<file path="config.mk">
export PLATFORM = asap7
export DESIGN_NAME = sort_feeder_flat
export DESIGN_NICKNAME = d
export VERILOG_FILES = /design/src/rtl/sort_feeder_pkg.sv /design/src/rtl/sort_feeder_if.sv /design/src/rtl/sort_feeder_fifo.sv /design/src/rtl/sort_feeder.sv /design/src/flat_wrapper.sv
export SDC_FILE = /design/constraint.sdc
export NUM_CORES = 1
export LEC_CHECK = 0
export CAP_MARGIN = 20
export CORE_UTILIZATION = 50
export CORNER = BC
export CTS_BUF_LIST = BUFx8_ASAP7_75t_R
export DETAILED_ROUTE_END_ITERATION = 7
export DONT_BUFFER_PORTS = 1
export PLACE_DENSITY_LB_ADDON = 0.2
export SKIP_CTS_REPAIR_TIMING = 1
export SYNTH_ARGS = -nofsm -noshare
export SYNTH_HDL_FRONTEND = slang
export SYNTH_HIERARCHICAL = 1
export SYNTH_MINIMUM_KEEP_SIZE = 0
export SYNTH_SLANG_ARGS = --single-unit
export TNS_END_PERCENT = 5
</file>
<file path="constraint.sdc">
# times in ps, capacitances in fF
create_clock -name clk -period 960 [get_ports clk]
set_input_delay 144 -clock clk [delete_from_list [all_inputs] [get_ports clk]]
set_output_delay 144 -clock clk [all_outputs]
set_load 1 [all_outputs]
</file>
<file path="src/rtl/sort_feeder_pkg.sv">
// sort_feeder_pkg
//  Shared constants and FSM state encoding for the sort_feeder block.
//  W and N must match the downstream 8-entry, 4-bit bubble sorter.
package sort_feeder_pkg;

  localparam int W            = 4;    // nibble width, must match the sorter
  localparam int N            = 8;    // batch size, must match the sorter depth
  localparam int FIFO_DEPTH   = 16;   // input FIFO entries (power of 2, >= N)
  localparam int SORT_TMO_MAX = 255;  // BUSY cycles tolerated without Waiting

  typedef enum logic [2:0] {
    S_FILL   = 3'd0,
    S_LOAD   = 3'd1,
    S_SETTLE = 3'd2,
    S_SORT   = 3'd3,
    S_BUSY   = 3'd4,
    S_SEND   = 3'd5,
    S_DRAIN  = 3'd6
  } state_t;

endpackage

</file>
<file path="src/rtl/sort_feeder_if.sv">
// sort_feeder_if
//  Valid/ready nibble stream from the source into sort_feeder.
//  Signals:
//   valid  source has a nibble this cycle
//   data   the nibble
//   ready  sink can accept (a transfer happens on valid & ready)
//  Modports: master = nibble source, slave = sort_feeder.
interface sort_feeder_if import sort_feeder_pkg::*; #(
  parameter int DW = W
) ();
  logic          valid;
  logic [DW-1:0] data;
  logic          ready;

  modport master (output valid, output data, input ready);
  modport slave  (input valid, input data, output ready);
endinterface

</file>
<file path="src/rtl/sort_feeder_fifo.sv">
// sync_fifo
//  Single-clock FIFO buffering source nibbles ahead of the sorter.
//  Ports:
//   clk, rst_n  clock, asynchronous active-low reset (empties the FIFO)
//   i_push      write request (ignored while full)
//   i_data      write data
//   i_pop       read request (ignored while empty)
//   o_head      oldest entry, visible combinationally
//   o_count     number of stored entries (0..DEPTH)
//   o_full      count == DEPTH
//   o_empty     count == 0
module sync_fifo #(
  parameter int DW    = 4,
  parameter int DEPTH = 16
) (
  input  logic                     clk,
  input  logic                     rst_n,
  input  logic                     i_push,
  input  logic [DW-1:0]            i_data,
  input  logic                     i_pop,
  output logic [DW-1:0]            o_head,
  output logic [$clog2(DEPTH):0]   o_count,
  output logic                     o_full,
  output logic                     o_empty
);
  localparam int AW = $clog2(DEPTH);
  localparam int CW = AW + 1;

  logic [DW-1:0] r_mem [DEPTH];
  logic [AW-1:0] r_wr_ptr;
  logic [AW-1:0] r_rd_ptr;
  logic [CW-1:0] r_count;
  logic          w_push;
  logic          w_pop;

  assign o_full  = (r_count == CW'(DEPTH));
  assign o_empty = (r_count == '0);
  assign w_push  = i_push && !o_full;
  assign w_pop   = i_pop && !o_empty;
  assign o_head  = r_mem[r_rd_ptr];
  assign o_count = r_count;

  // Storage carries no reset; only pointers and count define validity.
  always_ff @(posedge clk) begin
    if (w_push) begin
      r_mem[r_wr_ptr] <= i_data;
    end
  end

  // Pointers wrap naturally because DEPTH is a power of 2.
  always_ff @(posedge clk or negedge rst_n) begin
    if (!rst_n) begin
      r_wr_ptr <= '0;
      r_rd_ptr <= '0;
      r_count  <= '0;
    end else begin
      if (w_push) r_wr_ptr <= r_wr_ptr + AW'(1);
      if (w_pop)  r_rd_ptr <= r_rd_ptr + AW'(1);
      case ({w_push, w_pop})
        2'b10:   r_count <= r_count + CW'(1);
        2'b01:   r_count <= r_count - CW'(1);
        default: r_count <= r_count;
      endcase
    end
  end

endmodule

</file>
<file path="src/rtl/sort_feeder.sv">
// sort_feeder
//  Upstream sequencer for the 8-entry, 4-bit bubble sorter. Buffers source
//  nibbles, hands each batch of N to the sorter with Load, then strobes Sort
//  and Send, and flags the N cycles in which the sorter's Data_out is valid.
//  Ports:
//   clk, rst_n         clock, asynchronous active-low reset
//   src                nibble stream in (sort_feeder_if.slave)
//   i_sorter_ready     sorter idle
//   i_sorter_waiting   sorter finished, holding result
//   o_load/o_sort/o_send  sorter strobes
//   o_data_to_sorter   sorter Data_in (FIFO head during load, else 0)
//   i_drain_req        downstream can take a sorted batch (sampled in BUSY)
//   o_out_valid        sorter Data_out valid this cycle
//   o_sort_err         sticky sort timeout
//   o_batch_cnt        batches fully drained, wraps
module sort_feeder import sort_feeder_pkg::*; #(
  parameter int DEPTH    = FIFO_DEPTH,
  parameter int SORT_TMO = SORT_TMO_MAX
) (
  input  logic                clk,
  input  logic                rst_n,
  sort_feeder_if.slave        src,
  input  logic                i_sorter_ready,
  input  logic                i_sorter_waiting,
  output logic                o_load,
  output logic                o_sort,
  output logic                o_send,
  output logic [W-1:0]        o_data_to_sorter,
  input  logic                i_drain_req,
  output logic                o_out_valid,
  output logic                o_sort_err,
  output logic [7:0]          o_batch_cnt
);
  localparam int CW = $clog2(DEPTH) + 1;
  localparam int KW = $clog2(N) + 1;

  state_t        r_state;
  logic          r_load;
  logic          r_sort;
  logic          r_send;
  logic          r_out_valid;
  logic          r_sort_err;
  logic [KW-1:0] r_ld_cnt;
  logic [KW-1:0] r_dr_cnt;
  logic [7:0]    r_tmo;
  logic [7:0]    r_batch_cnt;

  logic          w_full;
  logic          w_empty;
  logic          w_pop;
  logic [CW-1:0] w_count;
  logic [W-1:0]  w_head;

  assign w_pop     = (r_state == S_LOAD) && !w_empty;
  assign src.ready = !w_full;

  sync_fifo #(
    .DW    (W),
    .DEPTH (DEPTH)
  ) u_fifo (
    .clk     (clk),
    .rst_n   (rst_n),
    .i_push  (src.valid),
    .i_data  (src.data),
    .i_pop   (w_pop),
    .o_head  (w_head),
    .o_count (w_count),
    .o_full  (w_full),
    .o_empty (w_empty)
  );

  // The head is masked outside load so Data_in reads 0 after reset,
  // when the head slot holds stale contents.
  assign o_data_to_sorter = r_load ? w_head : '0;
  assign o_load           = r_load;
  assign o_sort           = r_sort;
  assign o_send           = r_send;
  assign o_out_valid      = r_out_valid;
  assign o_sort_err       = r_sort_err;
  assign o_batch_cnt      = r_batch_cnt;

  // Strobes are set on the transition into their state, so each is high
  // exactly while the FSM sits in it. The timeout only runs while the
  // sorter has not yet reported Waiting, so a held drain_req=0 never trips it.
  always_ff @(posedge clk or negedge rst_n) begin
    if (!rst_n) begin
      r_state     <= S_FILL;
      r_load      <= 1'b0;
      r_sort      <= 1'b0;
      r_send      <= 1'b0;
      r_out_valid <= 1'b0;
      r_sort_err  <= 1'b0;
      r_ld_cnt    <= '0;
      r_dr_cnt    <= '0;
      r_tmo       <= '0;
      r_batch_cnt <= '0;
    end else begin
      case (r_state)
        S_FILL: begin
          if (w_count >= CW'(N) && i_sorter_ready) begin
            r_state  <= S_LOAD;
            r_load   <= 1'b1;
            r_ld_cnt <= '0;
          end
        end
        S_LOAD: begin
          if (r_ld_cnt == KW'(N - 1)) begin
            r_state <= S_SETTLE;
            r_load  <= 1'b0;
          end else begin
            r_ld_cnt <= r_ld_cnt + KW'(1);
          end
        end
        S_SETTLE: begin
          if (i_sorter_ready) begin
            r_state <= S_SORT;
            r_sort  <= 1'b1;
          end
        end
        S_SORT: begin
          r_sort  <= 1'b0;
          r_tmo   <= '0;
          r_state <= S_BUSY;
        end
        S_BUSY: begin
          if (i_sorter_waiting && i_drain_req) begin
            r_state <= S_SEND;
            r_send  <= 1'b1;
          end else if (!i_sorter_waiting) begin
            if (r_tmo == 8'(SORT_TMO - 1)) begin
              r_sort_err <= 1'b1;
              r_state    <= S_FILL;
            end else if (r_tmo != 8'hFF) begin
              r_tmo <= r_tmo + 8'd1;
            end
          end
        end
        S_SEND: begin
          r_send      <= 1'b0;
          r_out_valid <= 1'b1;
          r_dr_cnt    <= '0;
          r_state     <= S_DRAIN;
        end
        S_DRAIN: begin
          if (r_dr_cnt == KW'(N - 1)) begin
            r_out_valid <= 1'b0;
            r_batch_cnt <= r_batch_cnt + 8'd1;
            r_state     <= S_FILL;
          end else begin
            r_dr_cnt <= r_dr_cnt + KW'(1);
          end
        end
        default: r_state <= S_FILL;
      endcase
    end
  end

endmodule

</file>
<file path="src/flat_wrapper.sv">
// flat-port wrapper written by rule: the top's interface ports become plain ports
module sort_feeder_flat import sort_feeder_pkg::*;
#(
  parameter int DEPTH    = FIFO_DEPTH,
  parameter int SORT_TMO = SORT_TMO_MAX
)
  (clk, rst_n, i_sorter_ready, i_sorter_waiting, o_load, o_sort, o_send, o_data_to_sorter, i_drain_req, o_out_valid, o_sort_err, o_batch_cnt, src_valid, src_data, src_ready);
  sort_feeder_if #(.DW(W)) src_i ();
  input  logic clk;
  input  logic rst_n;
  input  logic i_sorter_ready;
  input  logic i_sorter_waiting;
  output logic o_load;
  output logic o_sort;
  output logic o_send;
  output logic [W-1:0] o_data_to_sorter;
  input  logic i_drain_req;
  output logic o_out_valid;
  output logic o_sort_err;
  output logic [7:0] o_batch_cnt;
  input wire logic [$bits(src_i.valid)-1:0] src_valid;
  input wire logic [$bits(src_i.data)-1:0] src_data;
  output wire logic [$bits(src_i.ready)-1:0] src_ready;
  assign src_i.valid = src_valid;
  assign src_i.data = src_data;
  assign src_ready = src_i.ready;
  sort_feeder #(.DEPTH(DEPTH), .SORT_TMO(SORT_TMO)) u_core (.clk(clk), .rst_n(rst_n), .src(src_i), .i_sorter_ready(i_sorter_ready), .i_sorter_waiting(i_sorter_waiting), .o_load(o_load), .o_sort(o_sort), .o_send(o_send), .o_data_to_sorter(o_data_to_sorter), .i_drain_req(i_drain_req), .o_out_valid(o_out_valid), .o_sort_err(o_sort_err), .o_batch_cnt(o_batch_cnt));
endmodule
</file>
==> results.py, run 1 <==
metrics = {
    "route": {
        "antenna_left": 0,
        "drc": 0,
        "m2Wirelength_um": 609,
        "drtIter0Drc": 120,
        "routed_wl_mm": 1.43,
        "dr.pass1.iters": 4,
        "num_vias": 5192,
        "routed_via_density": 7.04,
        "m3_length_um": 682,
        "wl_per_cell_um": 1.95,
        "dr_wl_m4_um": 111,
    },
    "synth": {
        "synth-compound-area-share_pct": 19.6,
        "synth_area_leaders": "DFFHQNx1 (22%), DFFASRHQNx1 (21%), NAND2x1 (7.6%)",
        "synthSimpleGateAreaFrac_pct": 24.2,
        "synthCells": 625,
        "ys_ff_latch": 109,
        "yosysTopAreaCell": "DFFHQNx1",
        "synthesis.area_um2": 83.0,
        "synth_xor_xnor_area_share_pct": 3.50,
        "ys_types": 42,
        "ys.flop_type": "DFFHQNx1",
        "ys_async_sr_fraction_pct": 41.3,
        "synth_top_area_share_pct": 22.5,
        "synthAdderAreaFrac_pct": 0.492,
        "syn_area_per_cell_um2": 0.133,
        "yosysSeqAreaShare_pct": 43.1,
        "yosysWarningCount": 34,
        "synth_comb_area_leader": "simple AND/OR/NAND/NOR gates",
    },
    "clock_network": {
        "clock-sinks": 109,
        "cts_root_buf": "BUFx8",
        "clkLatencyLatePin_ps": 44,
        "clockBufferDepth": 2,
        "numCtsBuffers": 9,
        "path_clk_slew_ps": 17,
        "cts_tree": "built",
        "htree_levels": 3,
    },
    "final_layout": {
        "final_cell_mix": "INVx1 (80), NAND2x1 (72), DFFHQNx1 (64)",
        "area_growth_pct": 3.48,
        "mostFrequentLayoutCell": "INVx1",
        "layout.nets": 650,
        "antenna_cells": 0,
        "layout-drive-gt1-share_pct": 21.8,
    },
    "critical_path": {
        "start_kind": "flop",
        "crit_path_start": "u_core/u_fifo/r_rd_ptr[1]",
        "crit_type": "reg2out",
        "r2r_start": "u_core/r_state[1]",
        "crit_fanout": 37,
        "end_kind": "output pin",
        "crit_required_ps": 816,
        "crit_arrival_ps": 323,
    },
    "global_route": {
        "overflow": 0,
        "grt_pass1_vias": 4739,
        "grt_max_degree": 47,
        "grt_usage_pct": 8.02,
        "grt_pass1_wl_mm": 2.34,
    },
    "floorplanning": {
        "die_h_um": 14.9,
        "placement_rows": 47,
        "die_x_um": 14.9,
        "dieArea_um2": 221,
        "core-area_um2": 163,
        "io_pins": 28,
        "start_util_pct": 50.9,
    },
    "timing": {
        "skew_ps": 3.49,
        "finalSetupTns_ps": 0,
        "hold_violations": 0,
        "rsz0062_at_grt": "no",
        "fmax_ghz": 2.14,
        "drv_slew": 0,
        "min_period_ps": 467,
        "slew_headroom_pct": 33.6,
        "fin_worst_hold_slack_ps": 37.3,
        "setup_viol": 0,
        "tightest_slew_ps": 212,
        "fin_crit_sh_pct": 48.7,
        "setup_slack_ps": 493,
    },
    "placed_design": {
        "post-dp-hpwl_mm": 1.02,
        "io_buffers": 0,
        "place_congestion": 0.542,
        "pre_cts_slack_ps": 544,
    },
    "outcome": {
        "outcome": "complete, no violations",
    },
    "min_path": {
        "holdCritStartpoint": "u_core/o_sort_err",
        "hold_class": "reg2reg",
    },
    "run": {
        "drv_cap": 0,
    },
    "power_and_ir_drop": {
        "leakage_nw": 45.5,
        "vdd_drop_max_v": 0.00220,
        "p_per_area_nw_per_um2": 10300,
    },
}
state kept, by name (all words and copies together), names as in the netlist:
name	count
u_core/u_fifo/r_wr_ptr	4
u_core/r_ld_cnt	4
u_core/u_fifo/o_count	5
u_core/r_tmo	8
u_core/o_sort_err	1
u_core/u_fifo/r_rd_ptr	4
u_core/r_state	3
u_core/o_sort	1
u_core/o_send	1
u_core/o_out_valid	1
u_core/u_fifo/r_mem	64
u_core/o_batch_cnt	8
u_core/o_load	1
u_core/r_dr_cnt	4
Yosys cell counts, types with 3 or more instances:
master	number
INVx1	78
OAI21x1	12
OA21x2	44
DFFASRHQNx1	45
OR5x1	5
AO21x1	50
OR3x1	21
NOR2x1	41
BUFx3	12
NAND2x1	72
OR4x1	19
BUFx2	21
XNOR2x2	15
AOI21x1	6
OA211x2	31
AND4x1	9
AND2x2	18
NOR3x1	3
AND3x1	18
DFFHQNx1	64
OR2x2	6
BUFx6f	8
through the flow:
step           utilization [%]  power [mW]  cell area, um2  cells
6_report                  52.6       0.880            85.8    737
5_1_grt                   52.6       0.912            85.8    737
4_1_cts                   52.6       0.881            85.8    737
3_5_place_dp              51.4       0.780            83.8    721
3_3_place_gp              51.4       0.775            83.8    721
2_1_floorplan                -       0.761            84.8    668
power breakdown:
group	internal [mW]	leakage [nW]	total, mW	switching (mW)
sequential	0.291	14.4	0.387	0.0956
clock	0.0455	1.65	0.103	0.0578
combinational	0.219	29.4	0.390	0.171
worst paths after layout:
kind | to | slack [ps] | cells after the start
worst max-delay path | o_data_to_sorter[1] | 493 | 6
worst min-delay path | u_core/o_sort_err | 37 | 1
worst max register to register | u_core/u_fifo/o_count[3] | 579 | 14
worst min register to register | u_core/o_sort_err | 37 | 1
max in group asynchronous | u_core/o_batch_cnt[7] | 863 | 0
min in group asynchronous | u_core/r_tmo[0] | 81 | 0
layout make-up:
cell class | count | area (um2)
clock buffer | 9 | 1.57
clock inverter | 7 | 0.452
fill | 846 | 77.2
inverter | 80 | 3.59
multi-input combinational | 392 | 39.7
sequential | 109 | 35.7
tap | 94 | 2.74
tie | 45 | 1.97
timing repair buffer | 1 | 0.0875
kinds of logic after synthesis:
family	Yosys count
simple gates	217
other cells	2
xor+xnor	18
fa+ha+maj	2
buf+inv	122
compound gates	155
flops	109
layer usage:
layer	global-route usage, %	share of wire, %
M5	1.82	2.1
M3	15.4	48
M2	19.3	42
M6	0	0
M4	2.73	7.7
M7	0	0
critical path: stages, from the launching register on:
cell and delay, ps:
DFFASRHQNx1 127, INVx1 38, OA211x2 43, OR3x1 21, OA21x2 13, AO21x1 15
AND2x2 15
No activity file was read; power rests on OpenSTA's default activity.
==> run 2: changes to the inputs <==
==> constraint.sdc (replaced) <==
# times in ps, capacitances in fF
create_clock -name clk -period 420 [get_ports clk]
set_input_delay 63 -clock clk [delete_from_list [all_inputs] [get_ports clk]]
set_output_delay 63 -clock clk [all_outputs]
set_load 1 [all_outputs]
==> results.py, run 2 (synthesis gave the netlist of run 1 again) <==
metrics = {
    "route": {
        "routed_via_density": 7.20,
        "routed.top_layer": "M5",
        "m3_length_um": 686,
        "drc": 0,
        "routed_wl_mm": 1.43,
        "drtIter0Drc": 165,
        "dr_wl_m4_um": 93,
        "dr.pass1.iters": 3,
        "m2Wirelength_um": 612,
        "antenna_left": 0,
        "wl_per_cell_um": 1.92,
        "num_vias": 5332,
    },
    "floorplanning": {
        "start_util_pct": 50.9,
        "dieArea_um2": 221,
        "die_h_um": 14.9,
        "io_pins": 28,
        "placement_rows": 47,
        "core-area_um2": 163,
        "die_x_um": 14.9,
    },
    "timing": {
        "finalSetupTns_ps": 0,
        "min_period_ps": 378,
        "fmax_ghz": 2.65,
        "setup_viol": 0,
        "drv_slew": 0,
        "tightest_slew_ps": 107,
        "fin_crit_sh_pct": 89.9,
        "slew_headroom_pct": 66.6,
        "rsz0062_at_grt": "no",
        "hold_violations": 0,
        "skew_ps": 3.27,
    },
    "critical_path": {
        "crit_path_start": "u_core/u_fifo/o_count[2]",
        "ff2ff_setup_slack_ps": 42,
        "crit_type": "reg2reg",
        "r2r-end": "u_core/u_fifo/o_count[3]",
        "reg2reg_depth": 15,
        "crit_required_ps": 450,
        "start_kind": "flop",
        "end_kind": "flop",
        "crit_arrival_ps": 408,
        "r2r_start": "u_core/u_fifo/o_count[2]",
        "crit_fanout": 10,
        "endpoint": "u_core/u_fifo/o_count[3]",
    },
    "final_layout": {
        "layout.nets": 654,
        "largest_reg_flops": 64,
        "top_register": "u_core/u_fifo/r_mem",
        "mostFrequentLayoutCell": "INVx1",
        "final_area_um2": 86.3,
        "area_growth_pct": 4.04,
        "layout-drive-gt1-share_pct": 21.9,
        "antenna_cells": 0,
        "final_cell_mix": "INVx1 (82), NAND2x1 (72), DFFHQNx1 (64)",
    },
    "clock_network": {
        "clock-sinks": 109,
        "path_clk_slew_ps": 16,
        "clkLatencyLatePin_ps": 43,
        "cts_root_buf": "BUFx8",
        "numCtsBuffers": 9,
        "cts_tree": "built",
        "htree_levels": 3,
        "clockBufferDepth": 2,
    },
    "power_and_ir_drop": {
        "pwr-share-seq_pct": 41.9,
        "p_comb_share_pct": 45.9,
        "p_sw_share_pct": 36.5,
        "p_clk_share_pct": 12.2,
        "power.net_switching_mw": 0.741,
        "power_mw": 2.03,
        "p_per_area_nw_per_um2": 23500,
        "vdd_drop_max_v": 0.00460,
        "p_int_mw": 1.29,
        "leakage_nw": 45.9,
    },
    "global_route": {
        "overflow": 0,
        "grt_usage_pct": 7.90,
        "grt_max_degree": 48,
        "grt_pass1_wl_mm": 2.30,
        "grt_pass1_vias": 4659,
    },
    "placed_design": {
        "io_buffers": 0,
        "place_congestion": 0.541,
        "placedInstanceArea_um2": 84.1,
        "post-dp-hpwl_um": 975,
    },
    "outcome": {
        "outcome": "complete, no violations",
    },
    "min_path": {
        "hold_class": "in2async",
    },
    "run": {
        "drv_cap": 0,
    },
}
[run 2: changes by cell type in the layout (fill, tap and decap cells not counted), sizes merged]
cell and delta:
INV -2, BUF +6
[run 2: power groups by stage]
stage,clock network (mW),logic (mW),registers (mW)
global route,0.262,0.976,0.862
floorplan,0,0.931,0.807
CTS,0.252,0.928,0.850
global placement,0,0.916,0.858
finish,0.247,0.932,0.850
detailed placement,0,0.924,0.862
[run 2: cell type report]
| class | instances | area, um2 |
|---|---|---|
| Clock buffer | 11 | 1.92 |
| Multi-Input combinational cell | 392 | 39.7 |
| Timing Repair Buffer | 5 | 0.423 |
| Fill cell | 847 | 76.8 |
| Sequential cell | 109 | 35.7 |
| Clock inverter | 5 | 0.233 |
| Tie cell | 45 | 1.97 |
| Inverter | 80 | 3.59 |
| Tap cell | 94 | 2.74 |
[run 2: per-stage QoR]
stage / util [%] / instances / worst slack [ps] / hold WS, ps
after floorplan: - / 668 / 79.5 / 35.9
after global placement: 51.6 / 724 / 59.8 / 37.0
after detailed placement: 51.6 / 724 / 49.3 / 37.3
after CTS: 52.9 / 740 / 47.1 / -0.917
after global routing: 52.9 / 741 / 29.4 / 0.521
final: 52.9 / 741 / 42.4 / 3.89
[run 2: worst min-delay path by stage]
stage / startpoint / endpoint / slack [ps] / cells after the start
after floorplan: u_core/o_sort_err / u_core/o_sort_err / 36 / 1
after global placement: u_core/o_sort_err / u_core/o_sort_err / 37 / 1
after detailed placement: u_core/o_sort_err / u_core/o_sort_err / 37 / 1
after CTS: rst_n / u_core/r_tmo[1] / -0.9 / 0
after global routing: rst_n / u_core/r_state[0] / 0.5 / 0
final: rst_n / u_core/r_state[0] / 4 / 0
[run 2: worst max-delay path, stage by stage (launching register included)]
cell and delay, ps:
DFFASRHQNx1 53, AND4x1 48, AND2x2 24, INVx1 6, AND2x2 19, INVx1 14, AO21x1 22, AO21x1 18
INVx1 15, FAx1 26, INVx1 15, FAx1 30, INVx1 10, AND4x1 14, OR4x1 27, XNOR2x2 21
[run 2: routing by layer]
metal | up-vias | GRT usage (%)
M2 | 2987 | 19.0
M5 | 0 | 1.89
M3 | 249 | 15.3
M4 | 30 | 2.50
M1 | 2066 | -
M7 | - | 0
M6 | 0 | 0
